File: src/rtl/dmem_pkg.sv
// Shared types and constants for the data-memory arbiter slice:
// arbiter FSM states, access-size decoding and the default memory capacity.
package dmem_pkg;

    localparam int unsigned DMEM_SIZE_DEFAULT = 16384;

    typedef enum logic [1:0] {
        ST_IDLE,
        ST_SERVE,
        ST_ACK
    } arb_state_e;

    typedef enum logic [1:0] {
        SZ_WORD,
        SZ_HALF,
        SZ_BYTE,
        SZ_INVALID
    } access_size_e;

    function automatic access_size_e decodeSize(input logic byteSel, input logic halfSel);
        if (byteSel && halfSel) begin
            return SZ_INVALID;
        end else if (byteSel) begin
            return SZ_BYTE;
        end else if (halfSel) begin
            return SZ_HALF;
        end
        return SZ_WORD;
    endfunction

    // An invalid size is rejected on its own, so its byte count never matters.
    function automatic logic [2:0] sizeBytes(input access_size_e size);
        case (size)
            SZ_BYTE: return 3'd1;
            SZ_HALF: return 3'd2;
            default: return 3'd4;
        endcase
    endfunction

endpackage

File: src/rtl/dmem_arbiter_if.sv
// Bundle of both requester ports and the dmem control/data lines.
// The arbiter uses the slave view; requesters plus the memory use the master view.
interface dmem_arbiter_if;

    logic        r0_req, r0_we, r0_byte, r0_half_word, r0_sign_extend;
    logic [0:31] r0_addr, r0_wdata;
    logic        r0_ack, r0_err;
    logic [0:31] r0_rdata;

    logic        r1_req, r1_we, r1_byte, r1_half_word, r1_sign_extend;
    logic [0:31] r1_addr, r1_wdata;
    logic        r1_ack, r1_err;
    logic [0:31] r1_rdata;

    logic [0:31] mem_addr, mem_data_in, mem_data_out;
    logic        mem_write_enable, mem_byte, mem_half_word, mem_sign_extend;

    modport slave (
        input  r0_req, r0_we, r0_byte, r0_half_word, r0_sign_extend, r0_addr, r0_wdata,
        output r0_ack, r0_err, r0_rdata,
        input  r1_req, r1_we, r1_byte, r1_half_word, r1_sign_extend, r1_addr, r1_wdata,
        output r1_ack, r1_err, r1_rdata,
        output mem_addr, mem_data_in, mem_write_enable, mem_byte, mem_half_word, mem_sign_extend,
        input  mem_data_out
    );

    modport master (
        output r0_req, r0_we, r0_byte, r0_half_word, r0_sign_extend, r0_addr, r0_wdata,
        input  r0_ack, r0_err, r0_rdata,
        output r1_req, r1_we, r1_byte, r1_half_word, r1_sign_extend, r1_addr, r1_wdata,
        input  r1_ack, r1_err, r1_rdata,
        input  mem_addr, mem_data_in, mem_write_enable, mem_byte, mem_half_word, mem_sign_extend,
        output mem_data_out
    );

endinterface

File: src/rtl/dmem_access_check.sv
// Combinational access validator: flags malformed size, misalignment and
// any access whose last byte falls beyond the memory capacity.
module dmem_access_check
    import dmem_pkg::*;
#(
    parameter int unsigned SIZE = DMEM_SIZE_DEFAULT
) (
    input  logic        byteSel_i,
    input  logic        halfSel_i,
    input  logic [0:31] addr_i,
    output logic        bad_o
);

    access_size_e size;
    logic [32:0]  endAddr;
    logic         misaligned;

    // The end address is one bit wider so addresses near 2^32 cannot wrap into range.
    always_comb begin
        size       = decodeSize(byteSel_i, halfSel_i);
        endAddr    = {1'b0, addr_i} + {30'd0, sizeBytes(size)};
        misaligned = ((size == SZ_HALF) && addr_i[31])
                   || ((size == SZ_WORD) && (addr_i[30:31] != 2'b00));
        bad_o      = (size == SZ_INVALID) || misaligned || (endAddr > 33'(SIZE));
    end

endmodule

File: src/rtl/dmem_arbiter.sv
// Round-robin two-requester arbiter and one-access-per-three-cycles sequencer
// for the single-port data memory; owns every dmem control input.
module dmem_arbiter
    import dmem_pkg::*;
#(
    parameter int unsigned SIZE = DMEM_SIZE_DEFAULT
) (
    input logic           clock,
    input logic           reset,
    dmem_arbiter_if.slave bus
);

    arb_state_e  state_q;
    logic        gnt_q;
    logic        gnt_d;
    logic        bad_q;
    logic        lastGrant_q;
    logic [1:0]  ack_q;
    logic [1:0]  err_q;
    logic [0:31] rdata_q [2];

    logic        anyReq;
    logic        selGnt;
    logic        serving;
    logic        badNow;
    logic        selWe, selByte, selHalf, selSext;
    logic [0:31] selAddr, selWdata;

    // On a tie the requester that was not served last wins.
    always_comb begin
        anyReq = bus.r0_req | bus.r1_req;
        if (bus.r0_req && bus.r1_req) begin
            gnt_d = ~lastGrant_q;
        end else if (bus.r0_req) begin
            gnt_d = 1'b0;
        end else begin
            gnt_d = 1'b1;
        end
    end

    assign selGnt  = (state_q == ST_IDLE) ? gnt_d : gnt_q;
    assign serving = (state_q == ST_SERVE);

    always_comb begin
        if (selGnt) begin
            selWe    = bus.r1_we;
            selByte  = bus.r1_byte;
            selHalf  = bus.r1_half_word;
            selSext  = bus.r1_sign_extend;
            selAddr  = bus.r1_addr;
            selWdata = bus.r1_wdata;
        end else begin
            selWe    = bus.r0_we;
            selByte  = bus.r0_byte;
            selHalf  = bus.r0_half_word;
            selSext  = bus.r0_sign_extend;
            selAddr  = bus.r0_addr;
            selWdata = bus.r0_wdata;
        end
    end

    dmem_access_check #(
        .SIZE(SIZE)
    ) u_check (
        .byteSel_i(selByte),
        .halfSel_i(selHalf),
        .addr_i   (selAddr),
        .bad_o    (badNow)
    );

    // Memory controls are decoded from the state register so a reset mid-SERVE
    // withdraws the write enable immediately.
    assign bus.mem_addr         = serving ? selAddr  : '0;
    assign bus.mem_data_in      = serving ? selWdata : '0;
    assign bus.mem_byte         = serving & selByte;
    assign bus.mem_half_word    = serving & selHalf;
    assign bus.mem_sign_extend  = serving & selSext;
    assign bus.mem_write_enable = serving & selWe & ~bad_q;

    always_ff @(posedge clock or posedge reset) begin
        if (reset) begin
            state_q     <= ST_IDLE;
            gnt_q       <= 1'b0;
            bad_q       <= 1'b0;
            lastGrant_q <= 1'b1;
            ack_q       <= '0;
            err_q       <= '0;
            rdata_q[0]  <= '0;
            rdata_q[1]  <= '0;
        end else begin
            ack_q <= '0;
            case (state_q)
                ST_IDLE: begin
                    if (anyReq) begin
                        gnt_q   <= gnt_d;
                        bad_q   <= badNow;
                        state_q <= ST_SERVE;
                    end
                end
                ST_SERVE: begin
                    err_q[gnt_q] <= bad_q;
                    if (!selWe && !bad_q) begin
                        rdata_q[gnt_q] <= bus.mem_data_out;
                    end
                    lastGrant_q  <= gnt_q;
                    ack_q[gnt_q] <= 1'b1;
                    state_q      <= ST_ACK;
                end
                ST_ACK: begin
                    state_q <= ST_IDLE;
                end
                default: begin
                    state_q <= ST_IDLE;
                end
            endcase
        end
    end

    assign bus.r0_ack   = ack_q[0];
    assign bus.r1_ack   = ack_q[1];
    assign bus.r0_err   = err_q[0];
    assign bus.r1_err   = err_q[1];
    assign bus.r0_rdata = rdata_q[0];
    assign bus.r1_rdata = rdata_q[1];

endmodule
File: src/flat_wrapper.sv
// flat-port wrapper written by rule: the top's interface ports become plain ports
module dmem_arbiter_flat import dmem_pkg::*;
#(
    parameter int unsigned SIZE = DMEM_SIZE_DEFAULT
)
  (clock, reset, bus_r0_req, bus_r0_we, bus_r0_byte, bus_r0_half_word, bus_r0_sign_extend, bus_r0_addr, bus_r0_wdata, bus_r0_ack, bus_r0_err, bus_r0_rdata, bus_r1_req, bus_r1_we, bus_r1_byte, bus_r1_half_word, bus_r1_sign_extend, bus_r1_addr, bus_r1_wdata, bus_r1_ack, bus_r1_err, bus_r1_rdata, bus_mem_addr, bus_mem_data_in, bus_mem_write_enable, bus_mem_byte, bus_mem_half_word, bus_mem_sign_extend, bus_mem_data_out);
  dmem_arbiter_if bus_i ();
  input logic clock;
  input logic reset;
  input wire logic [$bits(bus_i.r0_req)-1:0] bus_r0_req;
  input wire logic [$bits(bus_i.r0_we)-1:0] bus_r0_we;
  input wire logic [$bits(bus_i.r0_byte)-1:0] bus_r0_byte;
  input wire logic [$bits(bus_i.r0_half_word)-1:0] bus_r0_half_word;
  input wire logic [$bits(bus_i.r0_sign_extend)-1:0] bus_r0_sign_extend;
  input wire logic [$bits(bus_i.r0_addr)-1:0] bus_r0_addr;
  input wire logic [$bits(bus_i.r0_wdata)-1:0] bus_r0_wdata;
  output wire logic [$bits(bus_i.r0_ack)-1:0] bus_r0_ack;
  output wire logic [$bits(bus_i.r0_err)-1:0] bus_r0_err;
  output wire logic [$bits(bus_i.r0_rdata)-1:0] bus_r0_rdata;
  input wire logic [$bits(bus_i.r1_req)-1:0] bus_r1_req;
  input wire logic [$bits(bus_i.r1_we)-1:0] bus_r1_we;
  input wire logic [$bits(bus_i.r1_byte)-1:0] bus_r1_byte;
  input wire logic [$bits(bus_i.r1_half_word)-1:0] bus_r1_half_word;
  input wire logic [$bits(bus_i.r1_sign_extend)-1:0] bus_r1_sign_extend;
  input wire logic [$bits(bus_i.r1_addr)-1:0] bus_r1_addr;
  input wire logic [$bits(bus_i.r1_wdata)-1:0] bus_r1_wdata;
  output wire logic [$bits(bus_i.r1_ack)-1:0] bus_r1_ack;
  output wire logic [$bits(bus_i.r1_err)-1:0] bus_r1_err;
  output wire logic [$bits(bus_i.r1_rdata)-1:0] bus_r1_rdata;
  output wire logic [$bits(bus_i.mem_addr)-1:0] bus_mem_addr;
  output wire logic [$bits(bus_i.mem_data_in)-1:0] bus_mem_data_in;
  output wire logic [$bits(bus_i.mem_write_enable)-1:0] bus_mem_write_enable;
  output wire logic [$bits(bus_i.mem_byte)-1:0] bus_mem_byte;
  output wire logic [$bits(bus_i.mem_half_word)-1:0] bus_mem_half_word;
  output wire logic [$bits(bus_i.mem_sign_extend)-1:0] bus_mem_sign_extend;
  input wire logic [$bits(bus_i.mem_data_out)-1:0] bus_mem_data_out;
  assign bus_i.r0_req = bus_r0_req;
  assign bus_i.r0_we = bus_r0_we;
  assign bus_i.r0_byte = bus_r0_byte;
  assign bus_i.r0_half_word = bus_r0_half_word;
  assign bus_i.r0_sign_extend = bus_r0_sign_extend;
  assign bus_i.r0_addr = bus_r0_addr;
  assign bus_i.r0_wdata = bus_r0_wdata;
  assign bus_r0_ack = bus_i.r0_ack;
  assign bus_r0_err = bus_i.r0_err;
  assign bus_r0_rdata = bus_i.r0_rdata;
  assign bus_i.r1_req = bus_r1_req;
  assign bus_i.r1_we = bus_r1_we;
  assign bus_i.r1_byte = bus_r1_byte;
  assign bus_i.r1_half_word = bus_r1_half_word;
  assign bus_i.r1_sign_extend = bus_r1_sign_extend;
  assign bus_i.r1_addr = bus_r1_addr;
  assign bus_i.r1_wdata = bus_r1_wdata;
  assign bus_r1_ack = bus_i.r1_ack;
  assign bus_r1_err = bus_i.r1_err;
  assign bus_r1_rdata = bus_i.r1_rdata;
  assign bus_mem_addr = bus_i.mem_addr;
  assign bus_mem_data_in = bus_i.mem_data_in;
  assign bus_mem_write_enable = bus_i.mem_write_enable;
  assign bus_mem_byte = bus_i.mem_byte;
  assign bus_mem_half_word = bus_i.mem_half_word;
  assign bus_mem_sign_extend = bus_i.mem_sign_extend;
  assign bus_i.mem_data_out = bus_mem_data_out;
  dmem_arbiter #(.SIZE(SIZE)) u_core (.clock(clock), .reset(reset), .bus(bus_i));
endmodule
File: config.mk
export PLATFORM = ihp-sg13g2
export DESIGN_NAME = dmem_arbiter_flat
export DESIGN_NICKNAME = d
export VERILOG_FILES = /design/src/rtl/dmem_pkg.sv /design/src/rtl/dmem_arbiter_if.sv /design/src/rtl/dmem_access_check.sv /design/src/rtl/dmem_arbiter.sv /design/src/flat_wrapper.sv
export SDC_FILE = /design/constraint.sdc
export NUM_CORES = 1
export LEC_CHECK = 0
export BUFFER_PORTS_ARGS = -buffer_cell sg13g2_buf_2
export CORE_ASPECT_RATIO = 1.25
export CORE_MARGIN = 20
export CORE_UTILIZATION = 49
export CTS_BUF_LIST = sg13g2_buf_8
export DETAILED_ROUTE_END_ITERATION = 10
export GPL_ROUTABILITY_DRIVEN = 1
export GPL_TIMING_DRIVEN = 0
export PLACE_DENSITY = 0.89
export SKIP_CTS_REPAIR_TIMING = 1
export SYNTH_ARGS = -nofsm -noshare
export SYNTH_HDL_FRONTEND = slang
export SYNTH_SLANG_ARGS = --single-unit
File: constraint.sdc
create_clock -name clock -period 2.8 [get_ports clock]
set_input_delay 0 -clock clock [delete_from_list [all_inputs] [get_ports clock]]
set_output_delay 0 -clock clock [all_outputs]
set_load 0.02 [all_outputs]
# --- Word-level counts from Yosys, hierarchy flattened ---
# Index checks and enable logic that the tools add are counted.
op_classes:
  addsub: 1
  multipliers: 0
  n_div: 0
  n_lt_le_gt_ge: 5
  n_eq_ne: 5
  shift: 0
  mux: 28
  bitwise: 9
  n_reduce_logical: 17
op_table:
  columns: ["op", "n"]
  rows:
  - ["2-to-1 mux 32 bit", 5]
  - ["bitwise mux 64 bit", 1]
  - ["adder 32 x 3 -> 33 bit", 1]
  - ["> comparator 33 x 15 -> 1 bit, second input constant", 1]
  - ["demux 32 bit (select 1 bit)", 1]
  - ["2-to-1 mux 2 bit", 6]
  - ["2-to-1 mux 1 bit", 11]
  - ["logical AND 1 bit", 7]
  - ["one-hot mux 3 bit (2 select lines)", 1]
  - ["bitwise AND 1 bit", 5]
  - ["== test 2 x 1 -> 1 bit, second input constant", 2]
  - ["== test 2 bit, second input constant", 2]
  - ["logical NOT 2 bit", 2]
  - ["one-hot mux 2 bit (2 select lines)", 1]
  - ["AND reduction 2 bit", 2]
  - ["logical OR 1 bit", 3]
  - ["bitwise mux 2 bit", 1]
  - ["greater-or-equal comparator 2 bit, second input constant", 1]
  - ["logical NOT 1 bit", 2]
  - ["< comparator 1 x 2 -> 1 bit, second input constant", 1]
  - ["< comparator 2 x 1 -> 1 bit, second input constant", 1]
  - ["!= test 2 x 1 -> 1 bit, second input constant", 1]
  - ["inverter 1 bit", 2]
  - ["inverter 1 -> 2 bit", 1]
  - ["4 further kinds", 4]
totals:
  register_bits: 73
  latchBits: 0
  ram_bits: 0
  mem_bits_ro: 0
  input_bits: 172
  out_inout_bits: 136
  elab_cells: 73
  n_memories: 0

# --- Logic depth before layout (Yosys ltp) ---
# Gate-level depths: netlist (run 1).
logic_depth:
  word_depth: 13
  depth_mapped: 9
  mapped_depth_nobuf: 7

# --- Modules after synthesis ---
# Synthesis (run 1) repeated with hierarchy kept, for this count alone.
hier_totals:
  hier_cells: 469
  area_unflattened_um2: 7976.0
by_module_without_submodules:
  columns: ["mod", "instances", "cells_per_inst", "area_per_inst_um2", "seq_area_each_um2"]
  rows:
  - ["dmem_arbiter", 1, 431, 7586.0, 3576.2]
  - ["dmem_access_check", 1, 38, 390.0, 0.0]

# --- Worst setup path after synthesis (run 1) ---
# OpenSTA, ideal clock, no wires.
synth_timing:
  path_kind: "flip-flop to flip-flop"
  start: "register u_core.state_q[1]"
  end: "register u_core.rdata_q, in the netlist u_core.bus.r1_rdata[0]"
  setup_ps: 119
  arrival_time_ps: 1147
  required_ps: 2681
  slack_ps: 1535
  path_stages_with_launch: 10
  n_path_buf: 2
  period_less_slack_ps: 1265
  path_cell_list: "dfrbpq_1 -> nor2_2 -> and3_2 -> nor2_2 -> buf_8 -> mux2_1 -> nor2_2 -> nand2_2 -> buf_8 -> mux2_1"
synth_via:
  elab_chain_cells: 6
  word_cells_on_any_way: 7
  cone_classes: "eq/ne: 1; mux: 2; reduce/logical: 4"
synth_lines:
  columns: ["element", "line", "source"]
  rows:
  - ["start: declaration", "dmem_arbiter.sv:13", "arb_state_e state_q;"]
  - ["start signal: assignment", "dmem_arbiter.sv:82", "state_q <= ST_IDLE;"]
  - ["start signal: assignment", "dmem_arbiter.sv:97", "state_q <= ST_SERVE;"]
  - ["start signal: assignment", "dmem_arbiter.sv:107", "state_q <= ST_ACK;"]
  - ["logical NOT 2 bit", "dmem_arbiter.sv:41", "assign selGnt = (state_q == ST_IDLE) ? gnt_d : gnt_q;"]
  - ["2-to-1 mux 1 bit", "dmem_arbiter.sv:41", null]
  - ["2-to-1 mux 1 bit", "dmem_arbiter.sv:45", "if (selGnt) begin"]
  - ["logical NOT 1 bit", "dmem_arbiter.sv:102", "if (!selWe && !bad_q) begin"]
  - ["logical AND 1 bit", "dmem_arbiter.sv:102", null]
  - ["AND reduction 2 bit (no line) *", null, null]
  - ["end signal: indexed assignment", "dmem_arbiter.sv:103", "rdata_q[gnt_q] <= bus.mem_data_out;"]
  - ["end: declaration", "dmem_arbiter.sv:20", "logic [0:31] rdata_q [2];"]
# Mark *: on every way between the ends. The rest lies on a longest branch, timed or not.
# A chain may end at the register's enable or synchronous reset.

# --- Final worst setup path (run 1) ---
layout_timing:
  start: "register u_core.state_q[1]"
  end: "output bus_mem_addr[21]"
layout_via:
  elab_chain_cells: 4
  word_cells_on_any_way: 5
  cone_classes: "eq/ne: 1; mux: 3; reduce/logical: 1"
layout_lines:
  columns: ["element", "line", "source"]
  rows:
  - ["logical NOT 2 bit", "dmem_arbiter.sv:41", null]
  - ["2-to-1 mux 1 bit", "dmem_arbiter.sv:41", null]
  - ["2-to-1 mux 32 bit", "dmem_arbiter.sv:45", null]
  - ["2-to-1 mux 32 bit *", "dmem_arbiter.sv:73", "assign bus.mem_addr = serving ? selAddr : '0;"]
  - ["end: declaration", "flat_wrapper.sv:30", "output wire logic [$bits(bus_i.mem_addr)-1:0] bus_mem_addr;"]
# Marked as above.

==> metrics.txt, run 1 <==
DP Area 10,800 µm²; commonest non-fill, non-tap cell in the layout buf_2; CTS tree built; Mapped Avg Cell Area 16.4 µm²; cell area after synthesis 7700 µm²; Metal2 wire length 15,600 µm; WL final 30,400 µm; pin count of the biggest net entering global routing 17; Final Max Slew Viols 0; CP startpoint kind flip-flop; Yosys reg bits 73; Comb power frac 43.6%; Die Y 180 µm; outcome finished with violations; Placed Cells 817; Reg clk slew, reported paths 0.03 ns; total CTS buffers 17; sw frac 35.7%; CP max-delay cell buf_1; Ys Warns 1; Routed Antenna Nets 0; slew margin rel. 89.0%; die area 27,400 µm²; total negative slack 0 ns; clock tree buffer depth 2; Worst-Skew Late Latency 0.22 ns; number of global-route vias before repair 4,993; first drt pass iteration count 5; most frequent cells in the layout buf_2, nand2_1, a21oi_1, dfrbpq_1, mux2_1; Switch Pwr 1.45 mW; vias per cell 6.29; Ant. Diodes 0; main combinational cell family by area after synthesis simple AND/OR/NAND/NOR gates; final setup fails 0; Worst path most repeated cell buf_1; First DRT Iteration DRCs 403; Tot Pwr 4.06 mW; CP peak stage delay 0.19 ns; hold depth 3; static leakage 329 nW; DRC Markers 0; final worst path period need 1.96 ns; # IOs 308; Max Cap Viol 0; Metal4 wire len 2200 µm; Tcrit/Tclk final 69.8%; max-fanout violation count 1; peak supply drop 0.00634 V; Initial Utilization 50.6%; Cell Chain, Critical Path nor2_2, nor2_1, nor2_2, buf_8, buf_1, buf_1, buf_1, buf_1, buf_1, nand2_1, a21oi_1, buf_2; P per Cell Area 346 nW/µm²; mux contribution to synthesized area 16.3%; Netlist cell types 27; final std cells w/o fill 873; share of power burned in the clock network 18.6%; Flop pwr share 37.8%; top cells by area, synth dfrbpq_1, mux2_1, nand2_1; Critical Path AT 1.96 ns; H-Tree Depth 4; XOR/XNOR share of the synthesized area 0.566%; Hold Vio Cnt, Final 1; # rows 36; Metal3 wire length 12,600 µm; Core Region 15,200 µm²; share of layout cells above drive strength 1 38.7%; post-synth top area share 46.5%; Vias 5,495; CTS sink count 73; worst setup path class reg2out; Placer Congestion 0.653; simple-gate area share of the yosys netlist 22.0%; GRT Overall Usage 13.3%; area fraction in compound gates after synthesis 10.1%; Pint 2.61 mW; initial antenna violation count 0; first-pass GRT wire length 40,100 µm; Crit Path Max Fanout 8; WHS -0.0167 ns; Critical Path RT 2.80 ns; Least-Margin Pin Slew 0.277 ns; Worst Reg-to-Reg Cells 11; Setup Skew 0.00390 ns; design area 11,700 µm²; post-synth top area cell dfrbpq_1; number of port buffers 307; GRT overflow 0; critical path endpoint category output pin; CTS root buf buf_8; Hold/Removal Path Class in2reg; fmax 0.511 GHz; RSZ-0062 raised after global routing false; dpl hpwl 23,500 µm; Area growth syn-to-layout 52.5%; TAP cells 0; WL per Instance 34.8 µm; Final nets 1,040; post-synthesis instance total 469; Synthesized Nets 641; die width 152 µm; sequential share of the synthesized area 46.5%; failing checks negative hold slack, max-fanout violations
metal layers:
layer / track usage (%) / share of wire (%) / up-vias
Metal5: 0 / 0.13 / -
Metal4: 0.546 / 7.2 / 6
Metal3: 19.6 / 41 / 384
Metal2: 35.0 / 51 / 2616
Metal1: - / - / 2489
worst paths after layout:
kind                                         startpoint                 endpoint  slack, ns
worst max-delay path                  u_core.state_q[1]         bus_mem_addr[21]       0.84
worst min-delay path                         bus_r1_req             u_core.gnt_q      -0.02
worst max register to register        u_core.state_q[1]  u_core.bus.r1_rdata[19]       0.88
worst min register to register  u_core.bus.r0_rdata[24]  u_core.bus.r0_rdata[24]       0.32
max in group asynchronous                         reset   u_core.bus.r1_rdata[6]       2.05
min in group asynchronous                         reset   u_core.bus.r1_rdata[2]       0.25
cells by family after synthesis:
logic type | Yosys count
muxes | 69
DFF | 73
AOI/OAI and AO/OA | 85
and+or+nand+nor | 206
buffers and inverters | 33
xor gates and xnor gates | 3
through the flow:
step / util (%) / worst slack [ns]
3_5_place_dp: 70.8 / 0.940
4_1_cts: 73.7 / 0.857
5_1_grt: 77.2 / 0.656
3_3_place_gp: 68.9 / 0.926
2_1_floorplan: - / 1.32
6_report: 77.2 / 0.845
power groups by stage:
stage	sequential (mW)	clock [mW]	combinational (mW)
CTS	1.53	0.735	1.71
detailed placement	1.54	0	1.70
finish	1.53	0.756	1.77
global route	1.54	0.796	1.90
floorplan	1.56	0	0.950
global placement	1.54	0	1.54
sequential cells by signal, summed over array words and instances (netlist names):
register and count:
u_core.ack_q 2, u_core.bus.r1_rdata 32, u_core.state_q 2, u_core.gnt_q 1, u_core.err_q 2, u_core.bus.r0_rdata 32
u_core.bad_q 1, u_core.lastGrant_q 1
Yosys cell counts, drive strengths merged:
cell,number
nand2,137
a21oi,73
dfrbpq,73
mux2,69
buf,31
nand4,14
nor2,14
nor4,9
o21ai,9
nand2b,5
nand3,5
nor3,4
or2,4
or4,4
and2,3
and4,3
nor2b,3
a22oi,2
inv,2
xnor2,2
a21o,1
and3,1
xor2,1
cell type report:
type,count,area [µm²]
Inverter,2,10.9
Timing Repair Buffer,380,3610
Clock buffer,17,401
Fill cell,586,3480
Multi-Input combinational cell,363,3770
Sequential cell,73,3580
Clock inverter,7,38.1
Buffer,31,341
critical path: cells and delay by family (launching register included):
family,cells,cell delay [ns]
buffers and inverters,7,1.08
and+or+nand+nor,4,0.38
DFF,1,0.18
AOI/OAI and AO/OA,1,0.09
No activity file was read; power rests on OpenSTA's default activity.
==> inputs of run 2 (changes only) <==
- CORE_UTILIZATION: 49 -> 46
- PLACE_DENSITY: 0.89 -> 0.84
- clock period: 2.8 -> 1.8 ns (I/O delays scaled with it)
==> metrics.txt, run 2 (synthesized netlist as in run 1, its figures left out) <==
outcome finished with violations; failing checks negative hold slack, max-fanout violations; vias per cell 6.00 (-4.7%); FF-to-FF setup slack 0.04 ns (-0.84 ns); Final Max Slew Viols 0 (unchanged); Final nets 1,043 (+0.29%); CP startpoint kind flip-flop; Crit. Startpoint u_core.state_q[0]; Routed Antenna Nets 0 (unchanged); fmax 0.567 GHz; CP max-delay cell and3_2; CP peak stage delay 0.19 ns (about the same); Hold/Removal Path Class in2reg; Crit Path Max Fanout 8 (unchanged); capturing point of the worst reg2reg path u_core.bus.r0_rdata[13]; Hold Crit Endpoint u_core.gnt_q; final core occ 73.2% (-4.0 points); HP Start bus_r1_req; Hold Vio Cnt, Final 1 (unchanged); Least-Margin Pin Slew 0.274 ns (-0.00297 ns); share of layout cells above drive strength 1 40.2% (+1.5 points); total CTS buffers 17 (unchanged); GRT Overall Usage 12.5% (-0.81 points); pin count of the biggest net entering global routing 17 (unchanged); Max Cap Viol 0 (unchanged); worst path buffer plus inverter count 5 (-2); CP delay by family, top simple AND/OR/NAND/NOR gates; number of global-route vias before repair 5,017 (+0.48%); Worst Reg-to-Reg Cells 12 (+1); DRC Markers 0 (unchanged); Core Region 16,100 µm² (+5.9%); TAP cells 0 (unchanged); fillers 707 (+21%); final setup fails 0 (unchanged); die width 156 µm (+2.4%); CTS sink count 73 (unchanged); dpl hpwl 23,200 µm (-1.5%); GRT overflow 0 (unchanged); CTS tree built; static leakage 373 nW (+13%); hold depth 3 (unchanged); WL per Instance 33.3 µm (-4.3%); H-Tree Depth 4 (unchanged); Setup Skew 0.0133 ns (+0.00939 ns); max-fanout violation count 1 (unchanged); worst slack, placed -0.0279 ns (-0.968 ns); final worst path period need 1.76 ns; first-pass GRT wire length 39,300 µm (-1.8%); Tcrit/Tclk final 98.0%; first drt pass iteration count 5 (unchanged); most frequent cells in the layout buf_2, nand2_1, a21oi_1, dfrbpq_1, mux2_1; Worst-Skew Late Latency 0.23 ns (about the same); Critical Path AT 1.87 ns (-0.09 ns); slew margin rel. 89.1% (+0.12 points); First DRT Iteration DRCs 311 (-23%); number of port buffers 307 (unchanged); Critical Path RT 1.90 ns (-0.90 ns); Vias 5,254 (-4.4%); WL final 29,200 µm (-4.0%); peak supply drop 0.0132 V (+110%); clock tree buffer depth 2 (unchanged); Area growth syn-to-layout 53.2%; critical path endpoint category flip-flop; multi-input combinational cell area 3770 µm² (unchanged); Die Y 185 µm (+2.5%); FF-to-FF Start u_core.state_q[0]; commonest non-fill, non-tap cell in the layout buf_2; Reg clk slew, reported paths 0.03 ns (about the same); worst setup path class reg2reg; Reg area 3580 µm² (unchanged); initial antenna violation count 0 (unchanged); Worst path most repeated cell nor2_2; WHS -0.00238 ns (+0.0143 ns); Initial Utilization 47.8% (-2.8 points); # rows 37 (+2.8%); # IOs 308 (unchanged); Ant. Diodes 0 (unchanged); Placer Congestion 0.670 (+2.5%); CTS root buf buf_8; die area 28,700 µm² (+4.9%); Cell Chain, Critical Path nor2_2, and3_2, nor2_2, buf_8, buf_2, mux2_1, nor2_2, nand2_2, buf_4, buf_8, buf_2, mux2_1; final worst slack 0.0363 ns (-0.808 ns); P per Cell Area 537 nW/µm² (+56%)
-- run 2: cell count changes in the layout (fill, tap and decap cells not counted) --
cell / before / now
buf_2: 308 / 320
buf_1: 64 / 54
dlygate4sd3_1: 32 / 31
buf_4: 0 / 2
-- run 2: worst reg2reg max path: cells and delay by family, from the launching register on --
kind / cells / stage delay, ns
buf+inv: 5 / 0.56
flops: 1 / 0.18
simple gates: 5 / 0.57
mux: 2 / 0.34
-- run 2: how the worst max path moves through the flow --
stage | endpoint | slack, ns | depth (start not counted)
6_report | u_core.bus.r0_rdata[13] | 0.04 | 12
5_1_grt | u_core.bus.r0_rdata[30] | -0.05 | 11
4_1_cts | bus_mem_addr[21] | -0.11 | 12
3_5_place_dp | u_core.bus.r1_rdata[10] | -0.03 | 11
3_3_place_gp | u_core.bus.r0_rdata[31] | -0.06 | 2
2_1_floorplan | u_core.ack_q[0] | 0.32 | 1
-- run 2: per-layer routing --
layer | part of all wire [%] | wire (µm) | GRT usage (%) | vias to the layer above
Metal1 | - | - | - | 2502
Metal2 | 54 | 15600 | 32.8 | 2514
Metal3 | 42 | 12200 | 18.5 | 238
Metal4 | 4.5 | 1300 | 0.481 | 0
Metal5 | 0 | 0 | 0 | -
-- run 2: final cells by class --
type	count	share of cell area (%)
buffer	30	2.83
clock buffer	17	3.40
clock inverter	7	0.323
inverter	2	0.0923
multi-input combinational	363	32.0
sequential	73	30.3
timing repair buffer	384	31.1
-- run 2: through the flow --
step,power (mW),setup TNS [ns],area [µm²],instances
floorplan,3.91,0,7700,469
global placement,4.80,-3.81,10500,776
detailed placement,5.04,-0.734,10800,817
CTS,6.19,-2.47,11200,841
global route,6.62,-0.183,11800,876
finish,6.34,0,11800,876
-- run 2: power by group --
group          total, mW  switching [mW]  internal [mW]
combinational       2.77            1.71           1.06
sequential          2.38          0.0456           2.34
clock               1.18           0.482          0.699
==> inputs of run 3 (changes only) <==
- REMOVE_ABC_BUFFERS: not set -> 1
==> metrics.txt, run 3 (synthesized netlist as in run 1, its figures left out) <==
outcome finished with violations; failing checks max-fanout violations; Critical Path RT 1.90 ns (about the same); First DRT Iteration DRCs 372 (+20%); Metal3 wire length 14,200 µm (+16%); Vias 5,109 (-2.8%); P per Cell Area 534 nW/µm² (-0.71%); WHS 0.0225 ns (+0.0249 ns); Crit Path Max Fanout 8 (unchanged); H-Tree Depth 4 (unchanged); fillers 707 (unchanged); WL per Instance 32.9 µm (-1.2%); Final Max Slew Viols 0 (unchanged); number of global-route vias before repair 4,959 (-1.2%); Initial Utilization 47.8% (unchanged); Tcrit/Tclk final 94.1% (-3.8 points); Worst-Skew Late Latency 0.23 ns (about the same); Setup Skew 0.00466 ns (-0.00863 ns); static leakage 386 nW (+3.5%); CTS root buf buf_8; die width 156 µm (unchanged); critical path endpoint category flip-flop; number of port buffers 307 (unchanged); Ant. Diodes 0 (unchanged); commonest non-fill, non-tap cell in the layout buf_2; clock tree buffer depth 2 (unchanged); Max Cap Viol 0 (unchanged); Reg clk slew, reported paths 0.03 ns (about the same); WL final 28,400 µm (-2.8%); # rows 37 (unchanged); Critical Path AT 1.80 ns (-0.07 ns); Worst Reg-to-Reg Cells 11 (-1); Routed Antenna Nets 0 (unchanged); Area growth syn-to-layout 50.7%; Die Y 185 µm (unchanged); Core Region 16,100 µm² (unchanged); share of layout cells above drive strength 1 39.4% (-0.74 points); TAP cells 0 (unchanged); die area 28,700 µm² (unchanged); Metal4 wire len 1210 µm (-6.6%); hold depth 3 (unchanged); first drt pass iteration count 4 (-1); Hold/Removal Path Class in2reg; dpl hpwl 23,200 µm (about the same); final worst path period need 1.69 ns (-0.0692 ns); peak supply drop 0.0104 V (-21%); total CTS buffers 17 (unchanged); final setup fails 0 (unchanged); initial antenna violation count 0 (unchanged); CP startpoint kind input port; CTS sink count 73 (unchanged); GRT overflow 0 (unchanged); Hold Vio Cnt, Final 0 (-1); slew margin rel. 89.8% (+0.68 points); pin count of the biggest net entering global routing 17 (unchanged); Max Used Layer Metal5; GRT Overall Usage 12.5% (-0.049 points); DRC Markers 0 (unchanged); max-fanout violation count 1 (unchanged); worst setup path class in2reg; fmax 0.590 GHz (+4.1%); Final nets 1,029 (-1.3%); worst slack, placed -0.536 ns (-0.508 ns); final worst slack 0.105 ns (+0.0692 ns); first-pass GRT wire length 38,800 µm (-1.4%); Least-Margin Pin Slew 0.257 ns (-0.0171 ns); CTS tree built; vias per cell 5.93 (-1.2%); Metal2 wire length 12,900 µm (-17%); Placer Congestion 0.671 (+0.22%); most frequent cells in the layout buf_2, nand2_1, a21oi_1, dfrbpq_1, mux2_1; # IOs 308 (unchanged)
-- run 3: cell types whose count changed in the layout (fill, tap and decap cells not counted) --
cell,before,now
buf_1,54,50
buf_2,320,312
buf_4,2,5
buf_8,24,17
dlygate4sd3_1,31,33
-- run 3: critical path: stages --
cell and delay [ns]:
dlygate4sd3_1 0.36, buf_2 0.09, nand2_1 0.07, and3_2 0.12, nor2_2 0.09, buf_2 0.14
buf_4 0.14, mux2_1 0.19, nor2_2 0.08, nand2_2 0.11, buf_4 0.14, buf_4 0.12
mux2_1 0.15
-- run 3: final cells by class --
type / count / area, µm² / share of cell area, %
sequential: 73 / 3580 / 30.8
inverter: 2 / 10.9 / 0.0938
timing repair buffer: 400 / 3800 / 32.8
clock inverter: 7 / 38.1 / 0.328
multi-input combinational: 363 / 3770 / 32.5
clock buffer: 17 / 401 / 3.46
-- run 3: per-stage QoR --
step / util (%) / power [mW] / setup TNS (ns) / instance area, µm² / std cells
floorplan: - / 3.86 / -26.10 / 7360 / 438
global placement: 63.0 / 4.78 / -84.85 / 10100 / 745
detailed placement: 65.6 / 4.94 / -17.90 / 10600 / 803
CTS: 68.3 / 6.08 / -18.97 / 11000 / 827
global route: 72.0 / 6.49 / -0.000130 / 11600 / 862
finish: 72.0 / 6.19 / 0 / 11600 / 862
-- run 3: report_power, final --
group	internal (mW)	switching, mW
Clock	0.698	0.449
Combinational	0.979	1.68
Sequential	2.34	0.0410
-- run 3: worst paths after layout --
check	to	slack, ns	start
min reg2reg	u_core.lastGrant_q	0.31	u_core.lastGrant_q
max reg2reg	u_core.bus.r0_rdata[25]	0.11	u_core.state_q[1]
min	u_core.state_q[0]	0.02	bus_r0_req
min in group asynchronous	u_core.bus.r1_rdata[0]	0.34	reset
max	u_core.bus.r0_rdata[25]	0.11	bus_r1_req
max in group asynchronous	u_core.bus.r1_rdata[17]	0.82	reset
-- run 3: routing by layer --
layer   track usage [%]  vias up
Metal1                -     2469
Metal2             28.4     2431
Metal3             21.9      207
Metal4            0.192        2
Metal5                0        -
